==> src/rtl/nr_divider_param.sv <==
`default_nettype none
// ============================================================================
//  Module   : nr_divider_param
//  Purpose  : Iterative non-restoring divider. Takes a 2W-bit dividend and a
//             W-bit divisor, returns a W-bit quotient and a W-bit remainder.
//             Supports signed or unsigned operation, with divide-by-zero and
//             overflow flags. One quotient bit is produced per clock, and only
//             one operation is in flight at a time.
//  Ports    : clock, reset      - rising-edge clock, async active-high reset
//             in_valid/in_ready - operand handshake (signed_op, numerator,
//                                 denominator are sampled when both are high)
//             out_valid/out_ready - result handshake (quotient, remainder,
//                                 div_zero, overflow are held until taken)
//  Revision : 1.0  initial release
// ============================================================================
module nr_divider_param #(
    parameter int WIDTH = 8
) (
    input  logic                 clock,
    input  logic                 reset,
    input  logic                 in_valid,
    output logic                 in_ready,
    input  logic                 signed_op,
    input  logic [2*WIDTH-1:0]   numerator,
    input  logic [WIDTH-1:0]     denominator,
    output logic                 out_valid,
    input  logic                 out_ready,
    output logic [WIDTH-1:0]     quotient,
    output logic [WIDTH-1:0]     remainder,
    output logic                 div_zero,
    output logic                 overflow
);

    localparam int c_NW    = 2 * WIDTH;
    localparam int c_ACC_W = 2 * WIDTH + 1;
    localparam int c_CNT_W = $clog2(WIDTH + 1);

    localparam logic [c_CNT_W-1:0] c_LAST = c_CNT_W'(WIDTH - 1);
    localparam logic [WIDTH-1:0]   c_HALF = {1'b1, {(WIDTH-1){1'b0}}};

    localparam logic [2:0] c_IDLE  = 3'd0;
    localparam logic [2:0] c_CHECK = 3'd1;
    localparam logic [2:0] c_ITER  = 3'd2;
    localparam logic [2:0] c_FIX   = 3'd3;
    localparam logic [2:0] c_DONE  = 3'd4;

    logic [2:0]          r_state;
    logic [2:0]          w_state_next;

    logic [c_NW-1:0]     r_num;
    logic [WIDTH-1:0]    r_den;
    logic                r_signed;
    logic [WIDTH-1:0]    r_dmag;
    logic                r_neg_q;
    logic                r_neg_r;
    logic [c_ACC_W-1:0]  r_a;
    logic                r_lsb;
    logic [c_CNT_W-1:0]  r_count;
    logic [WIDTH-1:0]    r_quotient;
    logic [WIDTH-1:0]    r_remainder;
    logic                r_div_zero;
    logic                r_overflow;

    // Operand magnitudes, formed from the latched operands.
    logic                w_n_neg;
    logic                w_d_neg;
    logic [c_NW-1:0]     w_n_mag;
    logic [WIDTH-1:0]    w_d_mag;
    logic                w_d_zero;
    logic                w_pre_ovf;

    assign w_n_neg   = r_signed & r_num[c_NW-1];
    assign w_d_neg   = r_signed & r_den[WIDTH-1];
    assign w_n_mag   = w_n_neg ? ({c_NW{1'b0}} - r_num) : r_num;
    assign w_d_mag   = w_d_neg ? ({WIDTH{1'b0}} - r_den) : r_den;
    assign w_d_zero  = (w_d_mag == {WIDTH{1'b0}});
    // A high half at or above the divisor means |Q| >= 2^W.
    assign w_pre_ovf = (w_n_mag[c_NW-1:WIDTH] >= w_d_mag);

    // One non-restoring step. The previous quotient bit is OR-ed into bit 0
    // before the shift so it lands in the vacated slot; the add/subtract
    // choice follows the sign of the partial remainder before shifting.
    logic [c_ACC_W-1:0]  w_d_shift;
    logic [c_ACC_W-1:0]  w_shifted;
    logic [c_ACC_W-1:0]  w_sum;

    assign w_d_shift = {1'b0, r_dmag, {WIDTH{1'b0}}};
    assign w_shifted = (r_a | {{(c_ACC_W-1){1'b0}}, r_lsb}) << 1;
    assign w_sum     = r_a[c_ACC_W-1] ? (w_shifted + w_d_shift)
                                      : (w_shifted - w_d_shift);

    // Final correction. The restore only touches the remainder field, and the
    // corrected remainder lies in [0,|D|), so W-bit modular arithmetic is exact.
    logic [c_ACC_W-1:0]  w_fix_a;
    logic [WIDTH-1:0]    w_qu;
    logic [WIDTH-1:0]    w_ru;
    logic                w_post_ovf;
    logic [WIDTH-1:0]    w_q_out;
    logic [WIDTH-1:0]    w_r_out;

    assign w_fix_a    = r_a | {{(c_ACC_W-1){1'b0}}, r_lsb};
    assign w_qu       = w_fix_a[WIDTH-1:0];
    assign w_ru       = w_fix_a[c_ACC_W-1] ? (w_fix_a[c_NW-1:WIDTH] + r_dmag)
                                           : w_fix_a[c_NW-1:WIDTH];
    // A negative result may reach -2^(W-1); a positive one stops at 2^(W-1)-1.
    assign w_post_ovf = r_signed & (r_neg_q ? (w_qu > c_HALF) : w_qu[WIDTH-1]);
    assign w_q_out    = r_neg_q ? ({WIDTH{1'b0}} - w_qu) : w_qu;
    assign w_r_out    = r_neg_r ? ({WIDTH{1'b0}} - w_ru) : w_ru;

    // State register
    always_ff @(posedge clock or posedge reset) begin
        if (reset) begin
            r_state <= c_IDLE;
        end else begin
            r_state <= w_state_next;
        end
    end

    // Next-state logic
    always_comb begin
        w_state_next = r_state;
        case (r_state)
            c_IDLE: begin
                if (in_valid) w_state_next = c_CHECK;
            end
            c_CHECK: begin
                if (w_d_zero || w_pre_ovf) w_state_next = c_DONE;
                else                       w_state_next = c_ITER;
            end
            c_ITER: begin
                if (r_count == c_LAST) w_state_next = c_FIX;
            end
            c_FIX: begin
                w_state_next = c_DONE;
            end
            c_DONE: begin
                if (out_ready) w_state_next = c_IDLE;
            end
            default: begin
                w_state_next = c_IDLE;
            end
        endcase
    end

    // Datapath
    always_ff @(posedge clock or posedge reset) begin
        if (reset) begin
            r_num       <= '0;
            r_den       <= '0;
            r_signed    <= 1'b0;
            r_dmag      <= '0;
            r_neg_q     <= 1'b0;
            r_neg_r     <= 1'b0;
            r_a         <= '0;
            r_lsb       <= 1'b0;
            r_count     <= '0;
            r_quotient  <= '0;
            r_remainder <= '0;
            r_div_zero  <= 1'b0;
            r_overflow  <= 1'b0;
        end else begin
            case (r_state)
                c_IDLE: begin
                    if (in_valid) begin
                        r_num    <= numerator;
                        r_den    <= denominator;
                        r_signed <= signed_op;
                    end
                end
                c_CHECK: begin
                    r_dmag  <= w_d_mag;
                    r_neg_q <= w_n_neg ^ w_d_neg;
                    r_neg_r <= w_n_neg;
                    r_a     <= {1'b0, w_n_mag};
                    r_lsb   <= 1'b0;
                    r_count <= '0;
                    if (w_d_zero) begin
                        r_div_zero  <= 1'b1;
                        r_overflow  <= 1'b0;
                        r_quotient  <= '1;
                        r_remainder <= r_num[WIDTH-1:0];
                    end else if (w_pre_ovf) begin
                        r_div_zero  <= 1'b0;
                        r_overflow  <= 1'b1;
                        r_quotient  <= '1;
                        r_remainder <= '0;
                    end else begin
                        r_div_zero  <= 1'b0;
                        r_overflow  <= 1'b0;
                    end
                end
                c_ITER: begin
                    r_a     <= w_sum;
                    r_lsb   <= ~w_sum[c_ACC_W-1];
                    r_count <= r_count + c_CNT_W'(1);
                end
                c_FIX: begin
                    if (w_post_ovf) begin
                        r_overflow  <= 1'b1;
                        r_quotient  <= '1;
                        r_remainder <= '0;
                    end else begin
                        r_quotient  <= w_q_out;
                        r_remainder <= w_r_out;
                    end
                end
                default: begin
                end
            endcase
        end
    end

    assign in_ready  = (r_state == c_IDLE);
    assign out_valid = (r_state == c_DONE);
    assign quotient  = r_quotient;
    assign remainder = r_remainder;
    assign div_zero  = r_div_zero;
    assign overflow  = r_overflow;

endmodule
`default_nettype wire

==> config.mk <==
export PLATFORM = asap7
export DESIGN_NAME = nr_divider_param
export DESIGN_NICKNAME = d
export VERILOG_FILES = /design/src/rtl/nr_divider_param.sv
export SDC_FILE = /design/constraint.sdc
export NUM_CORES = 1
export LEC_CHECK = 0
export ABC_CLOCK_PERIOD_IN_PS = 1879
export BUFFER_PORTS_ARGS = -buffer_cell BUFx2_ASAP7_75t_R
export CORE_MARGIN = 3
export CORE_UTILIZATION = 34
export CORNER = WC
export CTS_CLUSTER_DIAMETER = 50
export DETAILED_ROUTE_END_ITERATION = 10
export GPL_TIMING_DRIVEN = 0
export SYNTH_ARGS = -nofsm -noshare
export SYNTH_HDL_FRONTEND = slang
export SYNTH_SLANG_ARGS = --single-unit
==> constraint.sdc <==
# times in ps, capacitances in fF
create_clock -name clock -period 1879 [get_ports clock]
set_clock_uncertainty 10 [all_clocks]
set_input_delay 93.95 -clock clock [delete_from_list [all_inputs] [get_ports clock]]
set_output_delay 93.95 -clock clock [all_outputs]
set_load 1 [all_outputs]
== Word level (Yosys, flattened, before mapping) ==
Cells that the tools add are included.
Cells by class
  add/sub/neg operators: 8
  $lt $le $gt $ge: 2
  eq/ne operators: 10
  muxes and demuxes: 28
  bitwise gates (word level): 6
  reduce and logical (&&, ||, !) cells: 9
Operator list (number)
  2-to-1 mux 8 bit: 10
  one-hot mux 17 bit (2 select lines): 1
  one-hot mux 8 bit (2 select lines): 2
  subtractor 1 x 8 -> 8 bit, first input constant: 3
  adder 17 x 16 -> 17 bit: 1
  2-to-1 mux 17 bit: 1
  bitwise OR 17 x 1 -> 17 bit: 1
  subtractor 17 x 16 -> 17 bit: 1
  2-to-1 mux 16 bit: 1
  subtractor 1 x 16 -> 16 bit, first input constant: 1
  one-hot mux 3 bit (5 select lines): 1
  2-to-1 mux 3 bit: 4
  adder 8 bit: 1
  greater-or-equal comparator 8 bit: 1
  > comparator 8 bit, second input constant: 1
  logical NOT 8 bit: 1
  one-hot mux 4 bit (2 select lines): 1
  == test 3 x 2 -> 1 bit, second input constant: 2
  != test 2 bit, second input constant: 3
  AND reduction 2 bit: 3
  2-to-1 mux 1 bit: 5
  adder 4 x 1 -> 4 bit, second input constant: 1
  == test 4 x 3 -> 1 bit, second input constant: 1
  one-hot mux 1 bit (2 select lines): 2
  other kinds (11): 14
Storage, ports and cells
  bits in registers: 78
  word-level logic and storage cells: 77

== Logic depth before layout (Yosys ltp) ==
Gate-level depths: netlist of the first run.
  word-level depth: 7
  depth in mapped cells: 13
  mapped depth without buffers: 12

== Least setup slack after synthesis of the first run ==
Ideal clock, no wire load.
  kind: register -> register
  start point: register r_a[9]
  end point: register r_remainder[7], in the netlist remainder[7]
  library setup time: 35.4 ps
  data arrival time: 621.2 ps
  data required time: 1833.6 ps
  slack: 1212.4 ps
  cell stages (with the launch flop): 12
  buffers on the path: 0
  clock period less this slack: 666.6 ps
  cells stage by stage: DFFASRHQNx1 INVx1 FAx1 XOR2x2 NAND2x1 XNOR2x2 OR5x1 AO32x1 OA31x2 XOR2x2 XNOR2x1 AO221x2
Between the ends
  word-level cells in the longest chain between the ends: 7
RTL lines
  from (decl): RTL line 56  | logic [c_ACC_W-1:0] r_a;
  from (signal assigned): RTL line 174  | r_a <= {1'b0, w_n_mag};
  from (signal assigned): RTL line 193  | r_a <= w_sum;
  bitwise OR 17 x 1 -> 17 bit (*): RTL line 101  | assign w_fix_a = r_a | {{(c_ACC_W-1){1'b0}}, r_lsb};
  adder 8 bit: RTL line 103  | assign w_ru = w_fix_a[c_ACC_W-1] ? (w_fix_a[c_NW-1:WIDTH] + r_dmag)
  2-to-1 mux 8 bit (*): RTL line 103
  subtractor 1 x 8 -> 8 bit: RTL line 108  | assign w_r_out = r_neg_r ? ({WIDTH{1'b0}} - w_ru) : w_ru;
  2-to-1 mux 8 bit (*): RTL line 108
  2-to-1 mux 8 bit (*): RTL line 198  | if (w_post_ovf) begin
  one-hot mux 8 bit (2 select lines) (*): RTL line 162  | case (r_state)
  to (signal assigned): RTL line 181  | r_remainder <= r_num[WIDTH-1:0];
  to (signal assigned): RTL line 204  | r_remainder <= w_r_out;
  to (decl): RTL line 60  | logic [WIDTH-1:0] r_remainder;
Every way passes the cells marked *; elsewhere a longest branch is shown, timed or not.
A chain may end at the register's enable or synchronous reset.

== Worst setup path in the final report of the first run ==
Ends and elaborated chain as after synthesis.

==> results of run 1 <==
## metrics by stage
stage / setup WS, ps / power [mW] / instance area, um2
6_report: 1170 / 0.363 / 97.1
5_1_grt: 1152 / 0.378 / 97.1
4_1_cts: 1168 / 0.364 / 97.0
3_5_place_dp: 1174 / 0.337 / 94.9
3_3_place_gp: 1176 / 0.336 / 94.2
2_1_floorplan: 1212 / 0.303 / 87.4
## cell usage in the layout (no fill, tap or decap), types with 3 or more instances in the layout
master,n
AO221x1,7
OR2x2,14
INVx1,55
BUFx6f,5
BUFx2,75
TIEHIx1,78
MAJx2,12
AND3x1,21
NOR3x1,3
NAND2x1,33
NAND3x1,5
OAI21x1,11
XNOR2x2,50
XOR2x2,14
AO32x1,14
AND5x1,4
OA21x2,45
DFFASRHQNx1,78
OAI22x1,9
AOI22x1,8
AO21x1,54
BUFx8,3
FAx1,3
OA211x2,4
AOI21x1,11
BUFx4,9
AND4x2,5
OR4x1,3
AND2x2,25
OR5x1,5
NOR2x1,28
OR3x1,16
## layer usage
layer / track usage (%) / wire length (um) / vias up / share of wire [%]
M7: 0 / 0 / - / 0
M2: 10.9 / 748 / 3304 / 39
M6: 0 / 0 / 0 / 0
M3: 9.35 / 915 / 251 / 48
M4: 1.97 / 195 / 40 / 10
M5: 1.03 / 42 / 0 / 2.2
M1: - / - / 2251 / -
## path summary, 6_finish.rpt
kind                                            endpoint  cells after the start
max in group asynchronous          r_dmag[7]$_DFFE_PP0P_                      5
worst max register to register  remainder[7]$_DFFE_PP0P_                     11
worst min-delay path                r_num[0]$_DFFE_PP0P_                      2
worst min register to register   quotient[7]$_DFFE_PP0P_                      1
min in group asynchronous           r_num[4]$_DFFE_PP0P_                      3
worst max-delay path            remainder[7]$_DFFE_PP0P_                     11
## registers in the layout, summed over array words and instances (netlist names)
signal and cells:
r_a 17, r_num 16, quotient 8, r_den 8
r_dmag 8, remainder 8, r_count 4, r_state 3
div_zero 1, overflow 1, r_lsb 1, r_neg_q 1
r_neg_r 1, r_signed 1
## cell type report
cell class	instances	area (um2)
repair buffers	51	4.21
clock inverters	4	0.642
plain buffers	35	3.27
inverters	56	2.49
multi-input cells	423	48.7
tie cells	78	3.41
well taps	114	3.32
fillers	1232	144
clock buffers	12	1.47
flip-flops and latches	78	29.6
## critical path, cell delays in order (launching register included)
cell         delay (ps)
DFFASRHQNx1         127
INVx1                45
FAx1                 66
XOR2x2               55
NAND2x1              26
XNOR2x2              58
OR5x1                70
AO32x1               57
OA31x2               42
XOR2x2               54
XNOR2x1              32
AO221x2              41
## logic make-up (layout without fill, tap and decap cells)
family          after synthesis  after routing  synth area share, %
compound gates              178            178                 24.2
simple gates                165            165                 18.7
buf+inv                      91            158                 6.80
flops                        78             78                 35.2
xor+xnor                     65             65                 12.4
fa+ha+maj                    15             15                 2.60
other cells                   1             78               0.0520
## power breakdown
part | internal [mW] | switching, mW
registers | 0.0654 | 0.0213
clock network | 0.0125 | 0.0152
logic | 0.136 | 0.112
total | 0.213 | 0.149
## what timing repair did
action	in CTS	in global routing
endpoints found under the setup margin	0	0
hold buffers	0	1
hold endpoints to repair	0	2
==> metrics.md, run 1 <==
| Metric | Value |
|---|---|
| Post-Route WL | 1.90 mm |
| Routed Antenna Nets | 0 |
| Critical path endpoint category | register |
| DR vias/cell | 6.87 |
| Ant diodes | 0 |
| Max clock buf depth | 2 |
| GR Overflow Total | 0 |
| Final Max Slew Viols | 0 |
| Ranking of synthesized cells by area | DFFASRHQNx1 (35%), XNOR2x2 (9.5%), AO21x1 (5.6%) |
| Top cells by count, synth | DFFASRHQNx1 (78), INVx1 (56), AO21x1 (54), XNOR2x2 (50), OA21x2 (45) |
| Setup TNS | 0 ps |
| Clock Root Buffer | BUFx4 |
| Non-Filler Instances | 851 |
| DR DRC count | 0 |
| Main flop type after synthesis | DFFASRHQNx1 |
| First-pass GRT wire length | 2.91 mm |
| CP max FO | 6 |
| CP Class | reg2reg |
| Fin crit share | 37.8% |
| Peak VDD IR | 0.00117 V |
| Crit path DAT | 770 ps |
| Max cap viols | 0 |
| GPL Wtd Cong | 0.551 |
| CTS tree | done |
| PD cells | 3740 nW/um2 |
| CTS buffer count | 9 |
| Static Leak | 905 nW |
| Fmax achieved | 1410 MHz |
| IO Port Bufs | 48 |
| Clk Latency, worst-skew pair | 98 ps |
| Cells after Synth | 593 |
| CP required | 1939 ps |
| Count leader, synth | DFFASRHQNx1 |
| Die ar. | 472 um2 |
| Critical Path Start | r_a[9]$_DFFE_PP0P_ |
| Largest net degree at the start of global routing | 29 |
| # rows | 57 |
| Hold Vio Cnt, Final | 0 |
| Status | complete, no violations |
| H-tree depth | 3 |
| Async set or reset register ratio after synthesis | 100% |
| Number of global-route vias before repair | 5223 |
| Min Tclk post-route | 709 ps |
| Hold_sp | numerator[0] |
| Routed len/inst | 2.24 um |
| Setup bufs post-CTS | 0 |
| Hpwl dp | 1.51 mm |
| Area growth from synthesis to layout | 15.5% |
| Synth Register Bits | 78 |
| Total track usage | 4.79% |
| CTS clk-pin slew, worst paths | 42 ps |
| Final Setup Violations | 0 |
| Inst Count DP | 834 |
| Slew @ Worst Pin | 130 ps |
| Via count | 5846 |
| Die Y-Extent | 21.7 um |
| Worst r2r src | r_a[9]$_DFFE_PP0P_ |
| Worst R2R Setup Slack | 1170 ps |
| CTS sink cnt | 78 |
| Yosys cell types | 48 |
| Starting density of the core | 34.9% |
| Synth warn | 1 |
| CTS resizes | 0 |
| Post-layout util | 40.3% |
| HP Class | in2reg |
| Initial drt markers | 143 |
| Fin nets | 764 |
| I/O pins | 49 |
| Synth area leader | DFFASRHQNx1 |
| Core area | 241 um2 |
| Die W | 21.7 um |
| Syn avg cell area | 0.142 um2 |
| Slew headroom | 59.4% |
| Sequential cell area fraction in the yosys report | 35.2% |
| Pre-antenna DRT Iters | 4 |
| Hold Slack | 13.1 ps |
| Syn Std Cell Area | 84.1 um2 |
| RSZ-0062 raised after global routing | false |
| Share of cells above drive strength 1 | 38.5% |
| Nature of the critical path startpoint | register |
| Synth top area share | 35.2% |
No activity file was read; power rests on OpenSTA's default activity.
==> run 2, diff against run 1 <==
--- a/config.mk
+++ b/config.mk
@@ -5,7 +5,7 @@
 export SDC_FILE = /design/constraint.sdc
 export NUM_CORES = 1
 export LEC_CHECK = 0
-export ABC_CLOCK_PERIOD_IN_PS = 1879
+export ABC_CLOCK_PERIOD_IN_PS = 620
 export BUFFER_PORTS_ARGS = -buffer_cell BUFx2_ASAP7_75t_R
 export CORE_MARGIN = 3
 export CORE_UTILIZATION = 34
==> constraint.sdc (replaced) <==
# times in ps, capacitances in fF
create_clock -name clock -period 620 [get_ports clock]
set_clock_uncertainty 10 [all_clocks]
set_input_delay 31 -clock clock [delete_from_list [all_inputs] [get_ports clock]]
set_output_delay 31 -clock clock [all_outputs]
set_load 1 [all_outputs]
==> run 2 against run 1 <==
  * The flow now finishes with violations (negative setup slack)
  * Final area increased by 10%
  * Combinational power increased to 3.4 times the previous value
  * Global-route usage up 0.29 points
  * Maximum frequency rose by 8.0%
  * Critical path type unchanged
  * Largest cell class unchanged
  * Largest power group unchanged
==> metrics.md, run 2 (synthesis results as in run 1) <==
| Metric | Value |
|---|---|
| DRT M2 WL | 780 um |
| Clock Root Buffer | BUFx4 |
| CTS buffer count | 9 |
| First-pass GRT wire length | 3.11 mm |
| Starting density of the core | 34.9% |
| Finished Cell Area | 107 um2 |
| Crit path max-delay family | simple AND/OR/NAND/NOR gates |
| Hpwl dp | 1.53 mm |
| R2R depth | 10 |
| Failing checks | negative setup slack |
| FF+latch area | 29.6 um2 |
| Max cap viols | 0 |
| GPL Wtd Cong | 0.544 |
| Hold Slack | 3.42 ps |
| Hold Path Stages | 4 |
| Most frequent cells in the layout | BUFx2 (181), DFFASRHQNx1 (78), TIEHIx1 (78) |
| Area of the multi-input gates | 49.6 um2 |
| CP max FO | 3 |
| PD cells | 10900 nW/um2 |
| Ant diodes | 0 |
| Most frequent CP cell | OR5x1 |
| Hold_sp | denominator[5] |
| R2r endpoint | remainder[7]$_DFFE_PP0P_ |
| Largest register FFs | 17 |
| Share of cells above drive strength 1 | 48.5% |
| Top flop regs | r_a (17), r_num (16) |
| CTS clk-pin slew, worst paths | 44 ps |
| Tot Pwr | 1.17 mW |
| Die Y-Extent | 21.7 um |
| Fin crit share | 106% |
| Placed Area | 95.4 um2 |
| CP Class | reg2reg |
| Static Leak | 1070 nW |
| Via count | 6508 |
| Worst setup margin | -36.7 ps |
| IO Port Bufs | 48 |
| RSZ-0062 raised after global routing | true |
| Status | finished with violations |
| Largest net degree at the start of global routing | 31 |
| Crit path DAT | 717 ps |
| CP required | 681 ps |
| Area growth from synthesis to layout | 27.6% |
| Total track usage | 5.07% |
| Die W | 21.7 um |
| Routed len/inst | 2.11 um |
| Largest Register | r_a |
| Final Setup Violations | 6 |
| Nature of the critical path startpoint | register |
| HP Class | in2reg |
| Min Tclk post-route | 657 ps |
| Hold Vio Cnt, Final | 0 |
| Die ar. | 472 um2 |
| I/O pins | 49 |
| Pre-antenna DRT Iters | 3 |
| CTS tree | done |
| # rows | 57 |
| Worst R2R Setup Slack | -37 ps |
| Post-Route WL | 2.04 mm |
| Routed Antenna Nets | 0 |
| M3 WL | 1.01 mm |
| Crit-path slowest cell | DFFASRHQNx1 |
| Fin nets | 880 |
| Peak VDD IR | 0.00365 V |
| Worst r2r src | r_a[8]$_DFFE_PP0P_ |
| Most common cell after layout, fill and taps aside | BUFx2 |
| Fmax achieved | 1520 MHz |
| M4 wire len | 210 um |
| Max clock buf depth | 2 |
| Slew @ Worst Pin | 139 ps |
| Pre-CTS WS | -57.2 ps |
| Post-layout util | 44.5% |
| Crit-path cells | BUFx6f > OA21x2 > OR5x1 > AND5x2 > OR5x1 > AO32x1 > OA31x2 > XOR2x2 > XNOR2x1 > AO221x2 |
| Critical path endpoint category | register |
| Clk Latency, worst-skew pair | 98 ps |
| Cell count along the critical path | 10 |
| Slew headroom | 56.6% |
| Bufs and invs on worst path | 1 |
| Hold worst-path end | r_den[5]$_DFFE_PP0P_ |
| DR vias/cell | 6.73 |
| Core area | 241 um2 |
| Initial drt markers | 145 |
| H-tree depth | 3 |
| Max incr delay on CP | 125 ps |
| GR Overflow Total | 0 |
| Fill count | 1193 |
| DR DRC count | 0 |
| CTS sink cnt | 78 |
| Final Max Slew Viols | 0 |
| Number of global-route vias before repair | 5776 |
==> run 2: area by class of cell <==
cell class	instances	share of cell area, %
multi-input combinational	423	46.2
sequential	78	27.6
timing repair buffer	167	12.2
buffer	35	3.48
tie	78	3.18
tap	114	3.10
inverter	56	2.36
clock buffer	12	1.28
clock inverter	4	0.612
==> run 2: worst max path at each step <==
stage                               endpoint  slack, ps                   from
floorplan           remainder[7]$_DFFE_PP0P_        -29  r_dmag[0]$_DFFE_PP0P_
global placement    remainder[7]$_DFFE_PP0P_        -56     r_a[8]$_DFFE_PP0P_
detailed placement  remainder[7]$_DFFE_PP0P_        -57     r_a[8]$_DFFE_PP0P_
CTS                 remainder[7]$_DFFE_PP0P_        -37  r_dmag[0]$_DFFE_PP0P_
global route        remainder[7]$_DFFE_PP0P_        -50  r_dmag[0]$_DFFE_PP0P_
finish              remainder[7]$_DFFE_PP0P_        -37     r_a[8]$_DFFE_PP0P_
==> run 2: power breakdown <==
| part | switching (mW) | internal, mW | total [mW] |
|---|---|---|---|
| registers | 0.0544 | 0.198 | 0.253 |
| logic | 0.372 | 0.465 | 0.838 |
| clock network | 0.0469 | 0.0350 | 0.0820 |
| total | 0.474 | 0.698 | 1.17 |
==> run 2: timing repair <==
| item | 4_1_cts | 5_1_grt |
|---|---|---|
| setup buffers | 34 | 8 |
| pin swaps | 11 | 15 |
| hold endpoints to repair | 65 | 12 |
| hold buffers | 61 | 12 |
| gates cloned | 0 | 2 |
| endpoints found under the setup margin | 19 | 17 |
| gates resized for setup | 11 | 7 |
==> run 2: per-stage QoR <==
stage	setup TNS, ps	instances
detailed placement	-608	834
global route	-277	967
CTS	-125	945
global placement	-598	832
finish	-120	967
floorplan	-74.2	670
==> run 2: per-layer routing <==
layer	share of wire (%)	track usage (%)	vias up
M7	0	0	-
M6	0	0	0
M5	1.5	0.819	0
M4	10	1.98	37
M3	50	10.3	319
M2	38	11.4	3671
M1	-	-	2481
==> run 2: worst reg2reg max path, delay by kind of cell (launching register included) <==
family	cells	stage delay, ps
AO/OA/AOI/OAI	4	175
XOR/XNOR	2	85
buffers and inverters	1	44
flip-flops	1	125
AND/OR/NAND/NOR	3	191
==> run 3, diff against run 2 <==
--- a/config.mk
+++ b/config.mk
@@ -7,12 +7,13 @@
 export LEC_CHECK = 0
 export ABC_CLOCK_PERIOD_IN_PS = 620
 export BUFFER_PORTS_ARGS = -buffer_cell BUFx2_ASAP7_75t_R
-export CORE_MARGIN = 3
+export CORE_MARGIN = 0.5
 export CORE_UTILIZATION = 34
 export CORNER = WC
 export CTS_CLUSTER_DIAMETER = 50
 export DETAILED_ROUTE_END_ITERATION = 10
 export GPL_TIMING_DRIVEN = 0
+export SKIP_LAST_GASP = 1
 export SYNTH_ARGS = -nofsm -noshare
 export SYNTH_HDL_FRONTEND = slang
 export SYNTH_SLANG_ARGS = --single-unit
==> run 3 against run 2 <==
  * The run still ends with negative setup slack unresolved
  * Global-route usage rose by 3.2 points
  * Worst setup slack improved by 2.5 ps
  * Critical path depth did not move
  * Combinational power rose by 1%
  * Clock power rose by 3.4%
  * Maximum frequency rose by 0.38%
  * Routed wire length fell by 5.9%
  * Critical path type unchanged
  * Critical endpoint unchanged
  * Largest cell class unchanged
  * Highest routed layer unchanged
==> metrics.md, run 3 (synthesis results as in run 1) <==
| Metric | Value |
|---|---|
| Crit-path slowest cell | DFFASRHQNx1 |
| Share of cells above drive strength 1 | 49.2% |
| R2R depth | 10 |
| Clock Root Buffer | BUFx4 |
| Non-Filler Instances | 986 |
| Setup TNS | -103 ps |
| Core area | 245 um2 |
| Routed len/inst | 1.94 um |
| Initial drt markers | 176 |
| Worst R2R Setup Slack | -34 ps |
| Crit-path cells | BUFx6f > OA31x2 > OR5x1 > AND5x2 > OR5x1 > AO32x1 > OA31x2 > XOR2x2 > XNOR2x1 > AO221x2 |
| Finished Cell Area | 108 um2 |
| Hpwl dp | 1.39 mm |
| Worst r2r src | r_a[8]$_DFFE_PP0P_ |
| Final Max Slew Viols | 0 |
| CTS buffer count | 9 |
| Critical path endpoint category | register |
| CTS clk-pin slew, worst paths | 41 ps |
| HP Class | in2async |
| Area growth from synthesis to layout | 28.8% |
| CTS tree | done |
| Failing checks | negative setup slack |
| Die Y-Extent | 16.7 um |
| # rows | 58 |
| H-tree depth | 3 |
| IO Port Bufs | 48 |
| PD cells | 10900 nW/um2 |
| Fmax achieved | 1530 MHz |
| Post-Route WL | 1.92 mm |
| Die ar. | 280 um2 |
| Starting density of the core | 34.3% |
| Ant diodes | 0 |
| Via count | 6583 |
| Most common cell after layout, fill and taps aside | BUFx2 |
| Fin crit share | 106% |
| R2r endpoint | remainder[7]$_DFFE_PP0P_ |
| Largest Register | r_a |
| I/O pins | 49 |
| Crit path DAT | 713 ps |
| GPL Wtd Cong | 0.557 |
| Min Tclk post-route | 654 ps |
| Total track usage | 8.31% |
| Nature of the critical path startpoint | register |
| Static Leak | 1070 nW |
| Max incr delay on CP | 121 ps |
| M4 wire len | 142 um |
| Clk Latency, worst-skew pair | 97 ps |
| Post-layout util | 44.2% |
| M3 WL | 981 um |
| Placed Area | 95.4 um2 |
| Status | finished with violations |
| First-pass GRT wire length | 2.95 mm |
| Max clock buf depth | 2 |
| DR DRC count | 0 |
| Fin nets | 897 |
| Hold Vio Cnt, Final | 0 |
| Number of global-route vias before repair | 5733 |
| DR vias/cell | 6.68 |
| Top flop regs | r_a (17), r_num (16) |
| GR Overflow Total | 0 |
| CP Class | reg2reg |
| DRT M2 WL | 764 um |
| Largest register FFs | 17 |
| Largest net degree at the start of global routing | 38 |
| Worst setup margin | -34.2 ps |
| Final Setup Violations | 9 |
| CP required | 679 ps |
| Hold Slack | 7.05 ps |
| Fill count | 1256 |
| Most frequent cells in the layout | BUFx2 (196), DFFASRHQNx1 (78), TIEHIx1 (78) |
| Routed Antenna Nets | 0 |
| CP max FO | 4 |
| Pre-antenna DRT Iters | 2 |
| Inst Count DP | 836 |
| Slew headroom | 57.9% |
| Max cap viols | 0 |
| RSZ-0062 raised after global routing | true |
| Die W | 16.7 um |
| Peak VDD IR | 0.00363 V |
| Slew @ Worst Pin | 135 ps |
| CTS sink cnt | 78 |
==> run 3: worst max-delay path by stage <==
stage                                      from                  endpoint  slack [ps]  cells past startpoint
after detailed placement     r_a[8]$_DFFE_PP0P_  remainder[7]$_DFFE_PP0P_         -62                     11
after global routing         r_a[8]$_DFFE_PP0P_  remainder[7]$_DFFE_PP0P_         -45                     10
after floorplan           r_dmag[0]$_DFFE_PP0P_  remainder[7]$_DFFE_PP0P_         -29                     12
after global placement       r_a[8]$_DFFE_PP0P_  remainder[7]$_DFFE_PP0P_         -61                     11
after CTS                 r_dmag[0]$_DFFE_PP0P_  remainder[7]$_DFFE_PP0P_         -37                     12
final                        r_a[8]$_DFFE_PP0P_  remainder[7]$_DFFE_PP0P_         -34                     10
==> run 3: area by class of cell <==
class | count | area (um2) | share of cell area, %
tie | 78 | 3.41 | 3.15
multi-input combinational | 423 | 49.4 | 45.6
buffer | 35 | 3.72 | 3.43
sequential | 78 | 29.6 | 27.3
timing repair buffer | 184 | 14.2 | 13.1
tap | 116 | 3.38 | 3.12
clock buffer | 12 | 1.50 | 1.39
inverter | 56 | 2.54 | 2.34
clock inverter | 4 | 0.627 | 0.579
==> run 3: metrics by stage <==
step	setup WS (ps)	power [mW]
after floorplan	-28.8	0.924
after global placement	-61.0	1.02
after detailed placement	-61.7	1.03
after CTS	-36.7	1.17
after global routing	-45.4	1.23
final	-34.2	1.19
==> run 3: per-layer routing <==
| layer | share of wire, % | GRT usage (%) | vias to the layer above |
|---|---|---|---|
| M7 | 0 | 0 | - |
| M6 | 0 | 0 | 0 |
| M5 | 1.5 | 1.78 | 0 |
| M4 | 7.4 | 1.44 | 36 |
| M3 | 51 | 17.2 | 315 |
| M2 | 40 | 20.1 | 3716 |
| M1 | - | - | 2516 |
==> run 3: repair_timing <==
item	CTS	global route
setup endpoints to repair	20	10
resized for setup	12	1
setup buffers	41	9
hold endpoints to repair	104	20
pin swaps	12	17
cloned	2	1
hold buffers	61	20
==> run 3: worst max-delay path, delay by kind of cell (launching register included) <==
family | cells | cell delay [ps]
AOI/OAI and AO/OA | 4 | 174
xor gates and xnor gates | 2 | 85
buffers and inverters | 1 | 43
DFF | 1 | 121
and+or+nand+nor | 3 | 192
==> run 3: power breakdown <==
group          total (mW)  switching, mW  internal [mW]
registers           0.251         0.0526          0.198
logic               0.849          0.377          0.471
clock network      0.0848         0.0461         0.0387
